This run uses the ASAP7 PDK with modified .lib files. The gates' delay, capacitance and power values were changed, so the results differ from those of the original ASAP7. The other PDK files (.lef, .gds, wire RC) are unchanged.

$ cat config.mk
export PLATFORM = asap7
export DESIGN_NAME = rf_wport_arbiter
export DESIGN_NICKNAME = d
export VERILOG_FILES = /design/src/rtl/rf_wport_arbiter.sv
export SDC_FILE = /design/constraint.sdc
export NUM_CORES = 1
export LEC_CHECK = 0
export ABC_AREA = 1
export ABC_CLOCK_PERIOD_IN_PS = 420
export BUFFER_PORTS_ARGS = -buffer_cell BUFx2_ASAP7_75t_R
export CORE_MARGIN = 2
export CORE_UTILIZATION = 52
export CORNER = TC
export CTS_CLUSTER_SIZE = 28
export DETAILED_ROUTE_END_ITERATION = 6
export GPL_ROUTABILITY_DRIVEN = 0
export PLACE_DENSITY = 0.82
export RECOVER_POWER = 25
export SLEW_MARGIN = 25
export SYNTH_ARGS = -nofsm -noshare
export SYNTH_HDL_FRONTEND = slang
export SYNTH_SLANG_ARGS = --single-unit
export TC_NLDM_LIB_FILES = /design/modified/asap7sc7p5t_AO_RVT_TT_nldm_211120.lib /design/modified/asap7sc7p5t_INVBUF_RVT_TT_nldm_220122.lib /design/modified/asap7sc7p5t_OA_RVT_TT_nldm_211120.lib /design/modified/asap7sc7p5t_SIMPLE_RVT_TT_nldm_211120.lib /design/modified/asap7sc7p5t_SEQ_RVT_TT_nldm_220123.lib
export TNS_END_PERCENT = 10
$ cat constraint.sdc
# times in ps, capacitances in fF
create_clock -name clk -period 420 [get_ports clk]
set_input_delay 21 -clock clk [delete_from_list [all_inputs] [get_ports clk]]
set_output_delay 21 -clock clk [all_outputs]
set_load 5 [all_outputs]
$ cat src/rtl/rf_wport_arbiter.sv
// Two-producer arbiter for the register file write port: fixed priority to A, with a forced B grant after STARVE_LIMIT blocked cycles.
// Ready signals are combinational. The write is registered, so a transfer at edge N drives the regfile in cycle N+1.
module rf_wport_arbiter #(
   parameter int STARVE_LIMIT = 4,
   parameter int CNT_W        = 16
) (
   input  logic             clk,
   input  logic             reset,
   input  logic             a_valid,
   input  logic [4:0]       a_addr,
   input  logic [31:0]      a_data,
   output logic             a_ready,
   input  logic             b_valid,
   input  logic [4:0]       b_addr,
   input  logic [31:0]      b_data,
   output logic             b_ready,
   output logic             write_enable,
   output logic [4:0]       w_addr,
   output logic [31:0]      w_data,
   output logic             grant_src,
   output logic [CNT_W-1:0] starve_events
);

   localparam int SC_W = (STARVE_LIMIT > 1) ? $clog2(STARVE_LIMIT) : 1;
   localparam logic [SC_W-1:0]  STARVE_LAST = SC_W'(STARVE_LIMIT - 1);
   localparam logic [SC_W-1:0]  SC_ONE      = SC_W'(1);
   localparam logic [CNT_W-1:0] EVT_MAX     = '1;
   localparam logic [CNT_W-1:0] EVT_ONE     = CNT_W'(1);

   typedef enum logic {
      PRIO_A  = 1'b0,
      FORCE_B = 1'b1
   } state_t;

   state_t          state;
   logic [SC_W-1:0] starve_cnt;
   logic            a_xfer;
   logic            b_xfer;
   logic            b_blocked;

   // Readiness is held low during reset so no producer sees a phantom accept.
   always_comb begin
      a_ready = 1'b0;
      b_ready = 1'b0;
      if (!reset) begin
         if (state == PRIO_A) begin
            a_ready = 1'b1;
            b_ready = !a_valid;
         end else begin
            a_ready = !b_valid;
            b_ready = 1'b1;
         end
      end
   end

   assign a_xfer    = a_valid && a_ready;
   assign b_xfer    = b_valid && b_ready;
   assign b_blocked = b_valid && !b_ready;

   always_ff @(posedge clk or posedge reset) begin
      if (reset) begin
         state         <= PRIO_A;
         starve_cnt    <= '0;
         write_enable  <= 1'b0;
         w_addr        <= '0;
         w_data        <= '0;
         grant_src     <= 1'b0;
         starve_events <= '0;
      end else begin
         // x0 is hardwired zero: the transfer is accepted but never reaches the regfile.
         write_enable <= (a_xfer && (a_addr != 5'd0)) || (b_xfer && (b_addr != 5'd0));
         if (a_xfer) begin
            w_addr    <= a_addr;
            w_data    <= a_data;
            grant_src <= 1'b0;
         end else if (b_xfer) begin
            w_addr    <= b_addr;
            w_data    <= b_data;
            grant_src <= 1'b1;
         end

         case (state)
            PRIO_A: begin
               if (b_blocked) begin
                  if (starve_cnt == STARVE_LAST) begin
                     state      <= FORCE_B;
                     starve_cnt <= '0;
                     if (starve_events != EVT_MAX)
                        starve_events <= starve_events + EVT_ONE;
                  end else begin
                     starve_cnt <= starve_cnt + SC_ONE;
                  end
               end else begin
                  starve_cnt <= '0;
               end
            end
            default: begin
               // The forced window lasts one cycle whether or not B used it.
               state      <= PRIO_A;
               starve_cnt <= '0;
            end
         endcase
      end
   end

endmodule

$ cat asap7_excerpts/config.mk
# Excerpt of asap7/config.mk
# A value set with ?= is a default, which the design's own settings replace.
export DONT_USE_CELLS          = *x1p*_ASAP7* *xp*_ASAP7*
export DONT_USE_CELLS          += SDF* ICG*
export IO_PLACER_H             ?= M4
export IO_PLACER_V             ?= M5
export MIN_ROUTING_LAYER       ?= M2
export MIN_CLK_ROUTING_LAYER   ?= M4
export MAX_ROUTING_LAYER       ?= M7
$ cat asap7_excerpts/tech.lef
# Excerpt of asap7/lef/asap7_tech_1x_201209.lef
LAYER M1
  TYPE ROUTING ;
  DIRECTION VERTICAL ;
  PITCH 0.036 ;
  WIDTH 0.018 ;
END M1
LAYER M2
  TYPE ROUTING ;
  DIRECTION HORIZONTAL ;
  WIDTH 0.018 ;
  PITCH 0.045 0.036 ;
END M2
LAYER M3
  TYPE ROUTING ;
  DIRECTION VERTICAL ;
  PITCH 0.036 ;
  WIDTH 0.018 ;
END M3
LAYER M4
  TYPE ROUTING ;
  DIRECTION HORIZONTAL ;
  PITCH 0.048 ;
  WIDTH 0.024 ;
END M4
LAYER M5
  TYPE ROUTING ;
  DIRECTION VERTICAL ;
  PITCH 0.048 ;
  WIDTH 0.024 ;
END M5
LAYER M6
  TYPE ROUTING ;
  DIRECTION HORIZONTAL ;
  PITCH 0.064 ;
  WIDTH 0.032 ;
END M6
LAYER M7
  TYPE ROUTING ;
  DIRECTION VERTICAL ;
  PITCH 0.064 ;
  WIDTH 0.032 ;
  TYPE ROUTING ;
  DIRECTION VERTICAL ;
END M7
# Excerpt of asap7/lef/asap7sc7p5t_28_R_1x_220121a.lef
SITE asap7sc7p5t
  CLASS CORE ;
  SIZE 0.054 BY 0.270 ;
END asap7sc7p5t
$ cat asap7_excerpts/setRC.tcl
# Excerpt of asap7/setRC.tcl
# kohm/um and fF/um, for estimates until the routed wires are extracted.
set_layer_rc -layer M2 -resistance 4.62311E-02 -capacitance 1.84542E-01
set_layer_rc -layer M3 -resistance 3.63251E-02 -capacitance 1.53955E-01
set_layer_rc -layer M4 -resistance 2.03083E-02 -capacitance 1.89434E-01
set_layer_rc -layer M5 -resistance 1.93005E-02 -capacitance 1.71593E-01
set_layer_rc -layer M6 -resistance 1.18619E-02 -capacitance 1.76146E-01
set_layer_rc -layer M7 -resistance 1.25311E-02 -capacitance 1.47030E-01
set_wire_rc -signal -resistance 3.23151E-02 -capacitance 1.73323E-01
set_wire_rc -clock -resistance 5.13971E-02 -capacitance 1.44549E-01
$ cat asap7_excerpts/modified/cells.lib
/* modified .lib: these are not the original PDK's values */
/* Excerpt of the modified library that the flow read. Cells: for some kinds of gate, the type with
   the most instances after synthesis of run 1. It also covers part of the worst setup path after
   layout of run 1. Some of that path's arcs have their delay table, with only the index points near
   the path's slews and loads. Of an arc's conditions, only those that set its delay on the path are
   kept. The other tables are samples, cut to their first index points. Units and nominal
   conditions, the same in each file, are given once. Other cells, attributes and tables are
   omitted. */
/* /design/modified/asap7sc7p5t_AO_RVT_TT_nldm_211120.lib (modified) */
library (asap7sc7p5t_AO_RVT_TT_nldm_211120) {
  delay_model : table_lookup;
  capacitive_load_unit (1,ff);
  leakage_power_unit : "1pW";
  time_unit : "1ps";
  voltage_unit : "1V";
  input_threshold_pct_fall : 50;
  input_threshold_pct_rise : 50;
  nom_voltage : 0.7;
  output_threshold_pct_fall : 50;
  output_threshold_pct_rise : 50;
  slew_lower_threshold_pct_fall : 10;
  slew_lower_threshold_pct_rise : 10;
  slew_upper_threshold_pct_fall : 90;
  slew_upper_threshold_pct_rise : 90;
  lu_table_template (delay_template_7x7_x1) {
    variable_1 : input_net_transition;
    variable_2 : total_output_net_capacitance;
  }
  cell (AOI21x1_ASAP7_75t_R) {
    area : 0.11664;
    leakage_power () {
      value : 154.89;
    }
    pin (Y) {
      direction : output;
      function : "(!A1 * !B) + (!A2 * !B)";
      timing () {
        related_pin : "A1";
        timing_sense : negative_unate;
        timing_type : combinational;
        cell_fall (delay_template_7x7_x1) {
          index_1 ("20, 40, 80");
          index_2 ("2.88, 5.76, 11.52");
          values ( \
            "24.9868, 35.5754, 56.8339", \
            "32.5733, 44.498, 65.6704", \
            "42.4923, 58.5595, 83.2941" \
          );
        }
      }
    }
    pin (A1) {
      direction : input;
      capacitance : 0.745388;
    }
    pin (A2) {
      direction : input;
      capacitance : 0.645404;
    }
    pin (B) {
      direction : input;
      capacitance : 0.760028;
    }
  }
}
/* /design/modified/asap7sc7p5t_INVBUF_RVT_TT_nldm_220122.lib (modified) */
library (asap7sc7p5t_INVBUF_RVT_TT_nldm_211120) {
  lu_table_template (delay_template_7x7_x1) {
    variable_1 : input_net_transition;
    variable_2 : total_output_net_capacitance;
  }
  cell (BUFx2_ASAP7_75t_R) {
    area : 0.0729;
    leakage_power () {
      value : 91.4054;
    }
    pin (Y) {
      direction : output;
      function : "A";
      timing () {
        related_pin : "A";
        timing_sense : positive_unate;
        timing_type : combinational;
        cell_rise (delay_template_7x7_x1) {
          index_1 ("40, 80");
          index_2 ("1.44, 2.88");
          values ( \
            "38.1282, 42.8352", \
            "48.2662, 53.1134" \
          );
        }
      }
    }
    pin (A) {
      direction : input;
      capacitance : 0.347281;
    }
  }
  cell (INVx1_ASAP7_75t_R) {
    area : 0.04374;
    leakage_power () {
      value : 39.3923;
    }
    pin (Y) {
      direction : output;
      function : "!A";
      timing () {
        related_pin : "A";
        timing_sense : negative_unate;
        timing_type : combinational;
        cell_fall (delay_template_7x7_x1) {
          index_1 ("10, 20, 40, 80");
          index_2 ("1.44, 2.88, 5.76");
          values ( \
            "11.7851, 17.2107, 28.0131", \
            "15.5142, 21.346, 32.1285", \
            "20.6742, 28.5165, 40.6568", \
            "27.5128, 38.5081, 54.6853" \
          );
        }
      }
    }
    pin (A) {
      direction : input;
      capacitance : 0.477345;
    }
  }
}
/* /design/modified/asap7sc7p5t_OA_RVT_TT_nldm_211120.lib (modified) */
library (asap7sc7p5t_OA_RVT_TT_nldm_211120) {
  lu_table_template (delay_template_7x7_x1) {
    variable_1 : input_net_transition;
    variable_2 : total_output_net_capacitance;
  }
  power_lut_template (power_template_7x7_x1) {
    variable_1 : input_transition_time;
    variable_2 : total_output_net_capacitance;
  }
  cell (OAI22x1_ASAP7_75t_R) {
    area : 0.1458;
    leakage_power () {
      value : 147.793;
    }
    pin (Y) {
      direction : output;
      function : "(!A1 * !A2) + (!B1 * !B2)";
      timing () {
        related_pin : "B1";
        timing_sense : negative_unate;
        timing_type : combinational;
        when : "(A1 * A2 * !B2)";
        cell_rise (delay_template_7x7_x1) {
          index_1 ("20, 40, 80");
          index_2 ("0.72, 1.44");
          values ( \
            "23.1431, 27.3354", \
            "28.9043, 33.8629", \
            "37.1537, 43.3498" \
          );
        }
      }
      internal_power () {
        related_pin : "B2";
        when : "(!A1 * A2 * !B1)";
        rise_power (power_template_7x7_x1) {
          index_1 ("5, 10, 20");
          index_2 ("0.72, 1.44");
          values ( \
            "0.325448, 0.326159", \
            "0.320296, 0.32042", \
            "0.315956, 0.317671" \
          );
        }
      }
    }
    pin (A1) {
      direction : input;
      capacitance : 0.888324;
    }
    pin (A2) {
      direction : input;
      capacitance : 1.00281;
    }
    pin (B1) {
      direction : input;
      capacitance : 0.812361;
    }
    pin (B2) {
      direction : input;
      capacitance : 0.931086;
    }
  }
}
/* /design/modified/asap7sc7p5t_SIMPLE_RVT_TT_nldm_211120.lib (modified) */
library (asap7sc7p5t_SIMPLE_RVT_TT_nldm_211120) {
  lu_table_template (delay_template_7x7_x1) {
    variable_1 : input_net_transition;
    variable_2 : total_output_net_capacitance;
  }
  power_lut_template (power_template_7x7_x1) {
    variable_1 : input_transition_time;
    variable_2 : total_output_net_capacitance;
  }
  cell (AND2x2_ASAP7_75t_R) {
    area : 0.08748;
    leakage_power () {
      value : 107.846;
    }
    pin (Y) {
      direction : output;
      function : "(A * B)";
      timing () {
        related_pin : "A";
        timing_sense : positive_unate;
        timing_type : combinational;
        cell_rise (delay_template_7x7_x1) {
          index_1 ("5, 10");
          index_2 ("1.44, 2.88");
          values ( \
            "28.6475, 33.9301", \
            "30.4333, 35.6999" \
          );
        }
      }
    }
    pin (A) {
      direction : input;
      capacitance : 0.44466;
    }
    pin (B) {
      direction : input;
      capacitance : 0.484216;
    }
  }
  cell (NAND2x1_ASAP7_75t_R) {
    area : 0.08748;
    leakage_power () {
      value : 122.256;
    }
    pin (Y) {
      direction : output;
      function : "(!A) + (!B)";
      timing () {
        related_pin : "B";
        timing_sense : negative_unate;
        timing_type : combinational;
        cell_rise (delay_template_7x7_x1) {
          index_1 ("20, 40, 80");
          index_2 ("0.72, 1.44, 2.88");
          values ( \
            "18.4987, 23.3241, 31.4856", \
            "24.7085, 31.2921, 41.5418", \
            "33.5723, 42.6681, 56.5535" \
          );
        }
      }
    }
    pin (A) {
      direction : input;
      capacitance : 1.00008;
    }
    pin (B) {
      direction : input;
      capacitance : 1.00023;
    }
  }
  cell (NOR2x1_ASAP7_75t_R) {
    area : 0.08748;
    leakage_power () {
      value : 60.7265;
    }
    pin (Y) {
      direction : output;
      function : "(!A * !B)";
      timing () {
        related_pin : "A";
        timing_sense : negative_unate;
        timing_type : combinational;
        cell_rise (delay_template_7x7_x1) {
          index_1 ("20, 40");
          index_2 ("0.72, 1.44, 2.88, 5.76");
          values ( \
            "17.5202, 21.7056, 29.1352, 43.7944", \
            "21.7545, 26.7961, 35.5562, 50.836" \
          );
        }
      }
      internal_power () {
        related_pin : "B";
        rise_power (power_template_7x7_x1) {
          index_1 ("5, 10, 20");
          index_2 ("0.72, 1.44, 2.88");
          values ( \
            "0.216677, 0.220923, 0.223975", \
            "0.209807, 0.216342, 0.218154", \
            "0.205091, 0.208572, 0.212441" \
          );
        }
      }
    }
    pin (A) {
      direction : input;
      capacitance : 0.881197;
    }
    pin (B) {
      direction : input;
      capacitance : 0.895118;
    }
  }
  cell (OR3x1_ASAP7_75t_R) {
    area : 0.08748;
    leakage_power () {
      value : 66.187;
    }
    pin (Y) {
      direction : output;
      function : "(A) + (B) + (C)";
      timing () {
        related_pin : "A";
        timing_sense : positive_unate;
        timing_type : combinational;
        cell_rise (delay_template_7x7_x1) {
          index_1 ("5, 10, 20");
          index_2 ("0.72, 1.44");
          values ( \
            "14.103, 17.3469", \
            "15.8792, 19.117", \
            "18.9267, 22.1723" \
          );
        }
      }
    }
    pin (A) {
      direction : input;
      capacitance : 0.461377;
    }
    pin (B) {
      direction : input;
      capacitance : 0.431388;
    }
    pin (C) {
      direction : input;
      capacitance : 0.431611;
    }
  }
  cell (TIEHIx1_ASAP7_75t_R) {
    area : 0.04374;
    leakage_power () {
      value : 1.21003;
    }
    pin (H) {
      direction : output;
      function : "1";
    }
  }
  cell (XOR2x2_ASAP7_75t_R) {
    area : 0.16038;
    leakage_power () {
      value : 160.328;
    }
    pin (Y) {
      direction : output;
      function : "(A * !B) + (!A * B)";
      timing () {
        related_pin : "A";
        timing_sense : positive_unate;
        timing_type : combinational;
        when : "!B";
        cell_rise (delay_template_7x7_x1) {
          index_1 ("5, 10, 20");
          index_2 ("1.44, 2.88, 5.76");
          values ( \
            "26.205, 30.6492, 38.2659", \
            "27.5773, 32.0185, 39.635", \
            "30.1218, 34.5423, 42.1323" \
          );
        }
      }
    }
    pin (A) {
      direction : input;
      capacitance : 0.699836;
    }
    pin (B) {
      direction : input;
      capacitance : 0.738744;
    }
  }
}
/* /design/modified/asap7sc7p5t_SEQ_RVT_TT_nldm_220123.lib (modified) */
library (asap7sc7p5t_SEQ_RVT_TT_nldm_220123) {
  lu_table_template (delay_template_7x7) {
    variable_1 : input_net_transition;
    variable_2 : total_output_net_capacitance;
  }
  power_lut_template (passive_power_template_7x1) {
    variable_1 : input_transition_time;
  }
  cell (DFFASRHQNx1_ASAP7_75t_R) {
    area : 0.37908;
    leakage_power () {
      value : 256.814;
    }
    pin (QN) {
      direction : output;
      function : "IQN";
      timing () {
        related_pin : "CLK";
        timing_sense : non_unate;
        timing_type : rising_edge;
        cell_rise (delay_template_7x7) {
          index_1 ("20, 40");
          index_2 ("1.44, 2.88, 5.76");
          values ( \
            "88.6584, 100.935, 121.244", \
            "96.6694, 108.962, 129.276" \
          );
        }
      }
    }
    pin (CLK) {
      direction : input;
      capacitance : 0.337916;
      internal_power () {
        when : "(!D * !RESETN * !SETN * !QN)";
        rise_power (passive_power_template_7x1) {
          index_1 ("5, 10");
          values ( \
            "0.229632, 0.227133" \
          );
        }
      }
    }
    pin (D) {
      direction : input;
      capacitance : 0.410026;
    }
    pin (RESETN) {
      direction : input;
      capacitance : 0.540047;
    }
    pin (SETN) {
      direction : input;
      capacitance : 0.787999;
    }
    ff (IQN,IQNN) {
      clear : "!SETN";
      clocked_on : "CLK";
      next_state : "!D";
      preset : "!RESETN";
    }
  }
}
Results with the modified .lib:
======== Use of the excerpt's cells after synthesis of run 1 ========
cells by type
  library cell      number  area of all instances (um^2)
  NOR2x1            61      5.336
  INVx1             61      2.668
  DFFASRHQNx1       58      21.987
  AOI21x1           39      4.549
  OAI22x1           36      5.249
  BUFx2             19      1.385
  NAND2x1           18      1.575
  XOR2x2            14      2.245
  OR3x1             7       0.612
  AND2x2            1       0.087
  TIEHIx1           1       0.044
  other types (17)  50      5.642
  all cells         365     51.380

======== Worst setup path after layout of run 1, arc by arc ========
With extracted wires. A load is pins plus wire; the timer also models wire resistance, so a delay can differ from the table's value at that load.
launch
  path type ............................... register -> register
  launch clock arrival .................... 78.2 ps
arcs
  library cell  pins       edges         input wire delay (ps)  input transition (ps)  output load (fF)  arc delay (ps)  arrival at the output (ps)
  DFFASRHQNx1   CLK to QN  rise to rise  0.0                    36.4                   2.38              103.1           181.3
  AOI21x1       A1 to Y    rise to fall  0.2                    50.7                   3.19              36.6            218.0
  NAND2x1       B to Y     fall to rise  0.2                    43.4                   1.68              34.0            252.3
  INVx1         A to Y     rise to fall  0.2                    37.4                   2.09              23.3            275.7
  NOR2x1        A to Y     fall to rise  0.3                    27.1                   1.96              26.2            302.2
  INVx2         A to Y     rise to fall  0.3                    39.0                   0.93              12.5            315.0
  BUFx6f        A to Y     fall to fall  0.1                    13.2                   36.76             49.1            364.2
  OAI22x1       B1 to Y    fall to rise  11.6                   79.3                   0.72              37.0            412.7
  BUFx2         A to Y     rise to rise  0.1                    43.7                   1.13              38.0            450.8
at the end point
  arrival time ............................ 451.0 ps
  required time ........................... 478.9 ps
  path slack .............................. 27.9 ps

Results with the modified .lib:
==> impl_metrics.csv, run 1 <==
group,metric,value,unit
finish,ff_latch_area,21.99,µm²
floorplan,die_h,13.94,µm
power,vdd.ir_drop.worst,2.272,mV
detailed_routing,wl_m3,758,µm
power,switching_power,192.5,µW
synth,netlist_area,51.38,µm²
synth,yosysSeqAreaShare,0.4279,
sta,hold_viol,0,
finish,antenna_cells,0,
detailed_routing,firstDrtPassIters,3,
floorplan,die_area,194.3,µm²
clock_tree,root_buffer,"BUFx2",
floorplan,die_w,13.94,µm
setup_path,cp_max_fo,36,
clock_tree,clk_latency,78,ps
detailed_routing,drt_iter0_markers,110,
detailed_routing,drcViolationCount,0,
sta,fin_setup_tns,0,ps
grt,grt_pass1_vias,4250,
synth,post_synth_num_cell_types,28,
placement,placed_area,63.74,µm²
detailed_routing,wl_m4,190,µm
floorplan,top_level_ports,135,
detailed_routing,vias,4670,
min_path,min_path_type,"input port to flip-flop",
power,power_frac_clock,0.165,
synth,synth_top_area_share,0.4279,
finish,area_growth,48.35,%
synth,ys_async_sr_fraction,1.000,
setup_path,required,479,ps
power,power.total,450.7,µW
floorplan,core,96.05,µm²
synth,yosysWarnings,1,
clock_tree,numClockSinks,58,
run,cap_violations,0,
sta,slew_headroom,0.6088,
synth,synth_top_cell_by_area,"DFFASRHQNx1",
sta,period_needed,392.1,ps
floorplan,start_util,0.5349,
setup_path,cp.arrival,451,ps
synth,syn_area_per_cell,0.1408,µm²
clock_tree,post-cts-setup-buffers,0,
clock_tree,cts_tree,"done",
power,p_comb_frac,0.460,
detailed_routing,m2Wirelength,478,µm
power,seqPwrFrac,0.376,
power,swShare,0.4271,
placement,dp_hpwl,988.7,µm
finish,design_area,76.22,µm²
synth,synth_area_leaders,"DFFASRHQNx1, NOR2x1, OAI22x1, AOI21x1, INVx1",
setup_path,criticalPathCategory,"flip-flop to flip-flop",
synth,syn_inst,365,
power,p_leak,43.28,nW
synth,ys_ff_latch,58,
sta,worst_pin_slew,125.2,ps
sta,max_freq,2550,MHz
finish,multiInputGateArea,23.26,µm²
clock_tree,cts_resized,0,
placement,portBuffers,134,
sta,rsz0062_at_grt,"false",
grt,grt_usage,0.08669,
clock_tree,clk_pin_slew,36,ps
synth,synth_common_cells,"INVx1, NOR2x1, DFFASRHQNx1, AOI21x1, OAI22x1",
detailed_routing,wl_per_cell,1.961,µm
floorplan,num_rows,36,
clock_tree,cts_buffer_depth,2,
finish,drive_gt1_frac,0.4850,
sta,post-route-period-util,0.9336,
grt,gr-total-overflow,0,
detailed_routing,via_per_inst,6.041,
setup_path,cp-start-kind,"flip-flop",
grt,grt_start_max_net_pins,59,
detailed_routing,postRouteAntennaNets,0,
synth,ys.flop_type,"DFFASRHQNx1",
power,p_per_area,5913,nW/µm²
finish,fill_cells,414,
power,p_int,258.2,µW
finish,layout.nets,774,
detailed_routing,routed_wl,1516,µm
clock_tree,h-tree-depth,3,
outcome,status,"finished clean",
setup_path,end_kind,"flip-flop",
grt,grt_pass1_wl,2197,µm
sta,setup_viol,0,
sta,slew_viol_final,0,
clock_tree,cts_buffers,9,
sta,skew,6.391,ps
[kinds of logic after synthesis]
group                  synth area share
buffers and inverters            0.1186
flip-flops                       0.4279
XOR/XNOR                        0.04370
AO/OA/AOI/OAI                    0.2318
other                         0.0008513
AND/OR/NAND/NOR                  0.1771
[per-layer routing]
metal / track usage / vias to the layer above / share of wire
M5: 0.03326 / 0 / 0.059
M4: 0.03229 / 82 / 0.13
M1: - / 1754 / -
M6: 0 / 0 / 0
M7: 0 / - / 0
M3: 0.1712 / 375 / 0.50
M2: 0.1869 / 2459 / 0.32
[state kept, by name (all words and copies together), names as in the netlist]
register / count
grant_src: 1
state: 1
w_addr: 5
starve_cnt: 2
starve_events: 16
write_enable: 1
w_data: 32
[worst paths after layout]
kind	slack (ps)	cells past startpoint	start	to
worst max-delay path	28	8	state$_DFF_PP0_	w_data[11]$_DFFE_PP0P_
worst min-delay path	4	4	b_valid	starve_cnt[1]$_DFF_PP0_
worst max register to register	28	8	state$_DFF_PP0_	w_data[11]$_DFFE_PP0P_
worst min register to register	87	1	starve_events[15]$_DFFE_PP0P_	starve_events[15]$_DFFE_PP0P_
max in group asynchronous	251	6	reset	w_data[20]$_DFFE_PP0P_
min in group asynchronous	26	5	reset	starve_cnt[1]$_DFF_PP0_
[layout by cell type, fill, tap and decap left out, types with 7 or more instances in the layout]
cell and count:
BUFx2 299, AOI21x1 39, OAI21x1 7, INVx2 7, OAI22x1 36, NOR2x1 61, INVx1 60, NAND2x1 18
OR3x1 7, DFFASRHQNx1 58, XOR2x2 14, TIEHIx1 58, AO21x1 8, BUFx6f 7
[power by group through the flow]
stage / Clock [mW] / Sequential, mW / Combinational [mW]
after floorplan: 0 / 0.162 / 0.159
after global placement: 0 / 0.172 / 0.179
after detailed placement: 0 / 0.173 / 0.180
after CTS: 0.0742 / 0.169 / 0.202
after global routing: 0.0795 / 0.171 / 0.218
final: 0.0742 / 0.169 / 0.207
[final cells by class]
cell class | instances | share of cell area
timing repair buffer | 296 | 0.2898
clock inverter | 5 | 0.004591
inverter | 66 | 0.04017
multi-input combinational | 207 | 0.3051
tap | 72 | 0.02754
sequential | 58 | 0.2884
tie | 58 | 0.03328
clock buffer | 11 | 0.01109
[what timing repair did]
action | in CTS | in global routing
setup endpoints to repair | 0 | 0
hold buffers | 124 | 29
endpoints found under the hold margin | 96 | 41
[critical path: stages (launching register included)]
cell and delay, ps:
DFFASRHQNx1 103, AOI21x1 37, NAND2x1 34, INVx1 23
NOR2x1 26, INVx2 13, BUFx6f 49, OAI22x1 37
BUFx2 38
[metrics by stage]
stage	instances	hold WS, ps	utilization	worst slack [ps]
finish	773	4.335	0.7936	27.91
global route	773	0.4369	0.7936	14.60
CTS	742	-15.97	0.7702	32.01
detailed placement	602	55.32	0.6636	52.13
global placement	602	54.66	0.6636	59.65
floorplan	422	29.32	-	49.62
Power figures use the tool's default switching activity.
==> run 2, diff against run 1 <==
--- a/config.mk
+++ b/config.mk
@@ -5,7 +5,6 @@
 export SDC_FILE = /design/constraint.sdc
 export NUM_CORES = 1
 export LEC_CHECK = 0
-export ABC_AREA = 1
 export ABC_CLOCK_PERIOD_IN_PS = 420
 export BUFFER_PORTS_ARGS = -buffer_cell BUFx2_ASAP7_75t_R
 export CORE_MARGIN = 2
Results with the modified .lib:
==> run 2 against run 1 <==
Effect of this change:
- core utilization is 0.45 points lower
- largest power group unchanged
- flip-flop and latch count stayed put
- count of clock-buffer cells in the layout is 1 higher
- maximum frequency is 2.4% lower
==> impl_metrics.csv, run 2 <==
group,metric,value,unit
outcome,status,"finished clean",
setup_path,required,474,ps
finish,largest_register,"w_data",
setup_path,worst_r2r_path_depth,6,
floorplan,die_area,191.6,µm²
finish,largest_reg_flops,32,
clock_tree,numClockSinks,58,
setup_path,cp_max_fo,25,
sta,setup_viol,0,
synth,ys_async_sr_fraction,1.000,
grt,grt_pass1_wl,2286,µm
floorplan,die_w,13.84,µm
min_path,holdPathStages,5,
clock_tree,cts_buffer_depth,2,
clock_tree,cts_hold_buf,112,
detailed_routing,firstDrtPassIters,3,
sta,worst_pin_slew,131.0,ps
power,swShare,0.3855,
detailed_routing,drcViolationCount,0,
floorplan,die_h,13.84,µm
grt,m4_usage,0.03530,
power,p_leak,41.42,nW
sta,rsz0062_at_grt,"false",
finish,area_growth,44.65,%
sta,slew_headroom,0.5907,
setup_path,critPathBufInv,2,
synth,netlist_area,50.39,µm²
detailed_routing,drt_iter0_markers,115,
run,cap_violations,0,
clock_tree,cts_resized,0,
sta,post-route-period-util,0.9569,
detailed_routing,vias,4801,
sta,slew_viol_final,0,
synth,syn_inst,401,
clock_tree,post-cts-setup-buffers,0,
finish,antenna_cells,0,
grt,busiest_layer,"M2",
detailed_routing,via_per_inst,6.203,
clock_tree,root_buffer,"BUFx2",
sta,fin_setup_tns,0,ps
power,p_per_area,5611,nW/µm²
finish,drive_gt1_frac,0.4631,
setup_path,end_kind,"flip-flop",
grt,gr-total-overflow,0,
finish,layout.nets,778,
setup_path,cpMostUsedCell,"AOI21x1",
setup_path,criticalPathCategory,"flip-flop to flip-flop",
min_path,min-delay-start,"b_data[14]",
synth,ys.flop_type,"DFFASRHQNx1",
power,seqPwrFrac,0.379,
min_path,hold_path_end,"w_data[14]$_DFFE_PP0P_",
setup_path,r2r-end,"w_data[20]$_DFFE_PP0P_",
placement,portBuffers,134,
synth,syn_area_per_cell,0.1257,µm²
synth,synth_top_area_share,0.4363,
clock_tree,clk_pin_slew,37,ps
power,switching_power,157.6,µW
floorplan,start_util,0.5455,
finish,layout_common_cells,"BUFx2, INVx1, DFFASRHQNx1, TIEHIx1, AOI21x1",
power,vdd.ir_drop.worst,1.978,mV
synth,post_synth_num_cell_types,29,
setup_path,slowest_stage,"DFFASRHQNx1",
grt,grt_util_m3,0.1789,
setup_path,crit_family,"flip-flops",
detailed_routing,wl_per_cell,1.858,µm
grt,grt_usage,0.08981,
synth,yosysMostFrequentCell,"INVx1",
synth,ys_ff_latch,58,
min_path,min_path_type,"input port to flip-flop",
placement,dp_slack,47.94,ps
clock_tree,cts_tree,"done",
setup_path,timing.rr.start,"state$_DFF_PP0_",
grt,grt_pass1_vias,4565,
floorplan,top_level_ports,135,
floorplan,num_rows,35,
clock_tree,cts_buffers,9,
sta,max_freq,2488,MHz
synth,synth_common_cells,"INVx1, DFFASRHQNx1, AOI21x1, AO21x1, OA211x2",
power,p_comb_frac,0.445,
clock_tree,h-tree-depth,3,
grt,grt_start_max_net_pins,59,
sta,hold_viol,0,
grt,m2_usage,0.1941,
setup_path,cp-start-kind,"flip-flop",
synth,synth_top_cell_by_area,"DFFASRHQNx1",
clock_tree,clk_latency,78,ps
synth,yosysWarnings,1,
setup_path,path_cells,"AOI21x1, NAND2x1, BUFx6f, OA211x2, AOI21x1, BUFx2",
detailed_routing,routed_wl,1438,µm
floorplan,core,92.36,µm²
sta,worst_slack,18.11,ps
power,p_int,251.3,µW
setup_path,r2r_slack,18,ps
detailed_routing,postRouteAntennaNets,0,
finish,largestRegisters,"w_data (32), starve_events (16), w_addr (5)",
finish,layout_commonest_cell,"BUFx2",
placement,dp_hpwl,989.2,µm
power,power_frac_clock,0.176,
synth,synth_area_leaders,"DFFASRHQNx1, INVx1, AOI21x1, OA211x2, AO21x1",
synth,yosysSeqAreaShare,0.4363,
sta,skew,7.209,ps
setup_path,cp.arrival,456,ps
sta,period_needed,401.9,ps
setup_path,max_stage_delay,112,ps
==> run 2: layout make-up <==
class | count | area (µm²)
multi-input cells | 183 | 20.28
well taps | 70 | 2.041
tie cells | 58 | 2.537
clock inverters | 3 | 0.1750
inverters | 134 | 5.876
flip-flops and latches | 58 | 21.99
fillers | 475 | 19.48
clock buffers | 12 | 0.9623
repair buffers | 256 | 19.03
==> run 2: metrics by stage <==
step	instances	hold slack, ps	total power, mW	area (µm²)	util
after global routing	774	3.616	0.4254	72.89	0.7891
after CTS	769	1.080	0.4081	72.54	0.7853
after global placement	642	47.82	0.3169	63.23	0.6846
final	774	11.00	0.4089	72.89	0.7891
after detailed placement	642	48.02	0.3194	63.23	0.6846
after floorplan	458	22.71	0.2810	52.88	-
==> run 2: cell families after synthesis <==
group                     share of synthesized area
DFF                                          0.4363
buffers and inverters                        0.1603
and+or+nand+nor                              0.1001
AOI/OAI and AO/OA                            0.2564
xor gates and xnor gates                    0.04601
other                                     0.0008681
==> run 2: worst max-delay path by stage <==
stage / from / endpoint / slack [ps] / cells after the start
2_1_floorplan: state$_DFF_PP0_ / w_addr[4]$_DFFE_PP0P_ / 74 / 6
3_3_place_gp: state$_DFF_PP0_ / w_data[19]$_DFFE_PP0P_ / 58 / 5
3_5_place_dp: state$_DFF_PP0_ / w_data[23]$_DFFE_PP0P_ / 48 / 5
4_1_cts: state$_DFF_PP0_ / w_data[17]$_DFFE_PP0P_ / 26 / 6
5_1_grt: state$_DFF_PP0_ / w_data[20]$_DFFE_PP0P_ / 3 / 6
6_report: state$_DFF_PP0_ / w_data[20]$_DFFE_PP0P_ / 18 / 6
==> run 2: worst register-to-register path: stages (launching register included) <==
cell         delay, ps
DFFASRHQNx1        112
AOI21x1             34
NAND2x1             60
BUFx6f              64
OA211x2             63
AOI21x1             19
BUFx2               29
==> run 2: power by group through the flow <==
| stage | clock network (mW) | registers [mW] | logic (mW) |
|---|---|---|---|
| 3_5_place_dp | 0 | 0.159 | 0.160 |
| 2_1_floorplan | 0 | 0.156 | 0.125 |
| 3_3_place_gp | 0 | 0.158 | 0.158 |
| 4_1_cts | 0.0726 | 0.155 | 0.181 |
| 6_report | 0.0719 | 0.155 | 0.182 |
| 5_1_grt | 0.0771 | 0.156 | 0.192 |
==> run 2: metal layers <==
layer | up-vias | wire length, µm | share of wire
M7 | - | 0 | 0
M1 | 1793 | - | -
M2 | 2491 | 475 | 0.33
M3 | 441 | 691 | 0.48
M4 | 76 | 198 | 0.14
M6 | 0 | 0 | 0
M5 | 0 | 73 | 0.051
==> run 3, diff against run 2 <==
--- a/config.mk
+++ b/config.mk
@@ -5,15 +5,15 @@
 export SDC_FILE = /design/constraint.sdc
 export NUM_CORES = 1
 export LEC_CHECK = 0
-export ABC_CLOCK_PERIOD_IN_PS = 420
+export ABC_CLOCK_PERIOD_IN_PS = 330
 export BUFFER_PORTS_ARGS = -buffer_cell BUFx2_ASAP7_75t_R
 export CORE_MARGIN = 2
-export CORE_UTILIZATION = 52
+export CORE_UTILIZATION = 47
 export CORNER = TC
 export CTS_CLUSTER_SIZE = 28
 export DETAILED_ROUTE_END_ITERATION = 6
 export GPL_ROUTABILITY_DRIVEN = 0
-export PLACE_DENSITY = 0.82
+export PLACE_DENSITY = 0.79
 export RECOVER_POWER = 25
 export SLEW_MARGIN = 25
 export SYNTH_ARGS = -nofsm -noshare
==> constraint.sdc (replaced) <==
# times in ps, capacitances in fF
create_clock -name clk -period 330 [get_ports clk]
set_input_delay 16.5 -clock clk [delete_from_list [all_inputs] [get_ports clk]]
set_output_delay 16.5 -clock clk [all_outputs]
set_load 5 [all_outputs]
Results with the modified .lib:
==> run 3 against run 2 <==
Effect of this change:
- the flow now finishes with violations (negative setup slack)
- flip-flop and latch count unchanged
- hold slack worse by 0.63 ps
- core utilization down 0.72 points
- count of clock-buffer cells in the layout increased by 1
==> impl_metrics.csv, run 3 (synthesis results as in run 2) <==
group,metric,value,unit
outcome,status,"complete, but fails checks",
outcome,failed_checks,"negative setup slack",
detailed_routing,postRouteAntennaNets,0,
sta,setup_viol,32,
sta,slew_headroom,0.6425,
placement,placed_area,66.72,µm²
detailed_routing,firstDrtPassIters,4,
sta,rsz0062_at_grt,"true",
setup_path,crit_start,"state$_DFF_PP0_",
clock_tree,cts_buffers,9,
clock_tree,h-tree-depth,3,
grt,grt_pass1_wl,2470,µm
sta,hold-worst-slack,10.36,ps
setup_path,cp-start-kind,"flip-flop",
min_path,min_path_type,"input port to flip-flop",
min_path,hold_path_end,"w_data[1]$_DFFE_PP0P_",
detailed_routing,routed_wl,1617,µm
power,switching_power,204.4,µW
finish,layout_commonest_cell,"BUFx2",
floorplan,top_level_ports,135,
detailed_routing,wl_m3,813,µm
floorplan,core,102.5,µm²
detailed_routing,highest_layer,"M5",
placement,dp_hpwl,1016,µm
finish,layout.nets,845,
clock_tree,clk_pin_slew,32,ps
setup_path,worst_r2r_path_depth,5,
sta,worst_pin_slew,114.4,ps
floorplan,die_h,14.35,µm
setup_path,slowest_stage,"DFFASRHQNx1",
finish,area_growth,59.06,%
clock_tree,cts_buffer_depth,2,
detailed_routing,drcViolationCount,0,
sta,fin_setup_tns,-151.9,ps
detailed_routing,drt_iter0_markers,152,
setup_path,end_kind,"flip-flop",
clock_tree,root_buffer,"BUFx2",
finish,largestRegisters,"w_data (32), starve_events (16), w_addr (5)",
detailed_routing,wl_per_cell,1.911,µm
finish,instances_no_fill,846,
setup_path,max_stage_delay,105,ps
sta,post-route-period-util,1.042,
placement,portBuffers,134,
finish,drive_gt1_frac,0.5142,
grt,grt_pass1_vias,4792,
sta,period_needed,343.9,ps
detailed_routing,m2Wirelength,515,µm
min_path,holdPathStages,5,
finish,design_area,80.15,µm²
finish,largest_register,"w_data",
clock_tree,numClockSinks,58,
power,p_leak,49.48,nW
placement,dpl.cell_count,669,
power,p_per_area,6637,nW/µm²
grt,gr-total-overflow,0,
setup_path,r2r_slack,-14,ps
setup_path,criticalPathCategory,"flip-flop to flip-flop",
setup_path,cpMostUsedCell,"AOI21x1",
setup_path,path_cells,"AOI21x1, BUFx12f, AO21x1, OA211x2, AOI21x1",
min_path,min-delay-start,"b_data[1]",
placement,dp_slack,-13.11,ps
clock_tree,cts_tree,"done",
setup_path,cp.arrival,394,ps
floorplan,die_w,14.35,µm
setup_path,required,381,ps
power,seqPwrFrac,0.367,
setup_path,r2r-end,"w_data[17]$_DFFE_PP0P_",
finish,layout_common_cells,"BUFx2, INVx1, DFFASRHQNx1, TIEHIx1, AOI21x1",
floorplan,die_area,206.0,µm²
power,vdd.ir_drop.worst,2.891,mV
sta,skew,6.685,ps
finish,largest_reg_flops,32,
detailed_routing,wl_m4,205,µm
detailed_routing,via_per_inst,6.083,
sta,worst_slack,-13.93,ps
sta,hold_viol,0,
floorplan,num_rows,37,
detailed_routing,vias,5146,
floorplan,start_util,0.4916,
clock_tree,clk_latency,77,ps
finish,antenna_cells,0,
setup_path,timing.rr.start,"state$_DFF_PP0_",
power,power_frac_clock,0.169,
power,p_int,327.5,µW
sta,slew_viol_final,0,
sta,max_freq,2908,MHz
setup_path,cp_max_fo,39,
power,swShare,0.3842,
run,cap_violations,0,
grt,grt_usage,0.09163,
grt,grt_start_max_net_pins,59,
power,p_comb_frac,0.464,
run 3: worst max-delay path by stage:
stage / endpoint / cells past startpoint
finish: w_data[17]$_DFFE_PP0P_ / 5
detailed placement: starve_events[6]$_DFFE_PP0P_ / 4
floorplan: w_addr[4]$_DFFE_PP0P_ / 6
global route: w_data[17]$_DFFE_PP0P_ / 5
global placement: starve_events[6]$_DFFE_PP0P_ / 4
CTS: b_ready / 3
run 3: metal layers:
layer  global-route usage  up-vias
M4                0.03600       85
M1                      -     1932
M5                0.03527        0
M3                 0.1878      456
M6                      0        0
M2                 0.1878     2673
M7                      0        -
run 3: power groups by stage:
stage	registers, mW	clock network [mW]	logic (mW)
6_report	0.195	0.0897	0.247
3_3_place_gp	0.199	0	0.217
2_1_floorplan	0.199	0	0.159
3_5_place_dp	0.200	0	0.219
5_1_grt	0.197	0.0981	0.258
4_1_cts	0.195	0.0918	0.240
run 3: area by class of cell:
class / count / area, µm²
Clock buffer: 13 / 0.9914
Clock inverter: 3 / 0.1750
Fill cell: 458 / 22.35
Inverter: 134 / 5.934
Multi-Input combinational cell: 184 / 20.57
Sequential cell: 58 / 21.99
Tap cell: 74 / 2.158
Tie cell: 58 / 2.537
Timing Repair Buffer: 322 / 25.79
run 3: per-stage QoR:
stage	total power [mW]	util
3_3_place_gp	0.4159	0.6509
6_report	0.5319	0.7819
4_1_cts	0.5266	0.7664
3_5_place_dp	0.4188	0.6509
2_1_floorplan	0.3583	-
5_1_grt	0.5534	0.7819
run 3: what timing repair did:
| item | CTS | global route |
|---|---|---|
| hold buffers | 138 | 19 |
| pin swaps | 8 | 7 |
| setup buffers | 1 | 0 |
| setup endpoints to repair | 48 | 43 |
| resized for setup | 6 | 4 |
| hold endpoints to repair | 98 | 28 |
| cloned | 1 | 0 |
run 3: worst max-delay path: cells and delay by family (launching register included):
family          cells  cell delay, ps
buf+inv             1              43
flops               1             105
compound gates      4             156
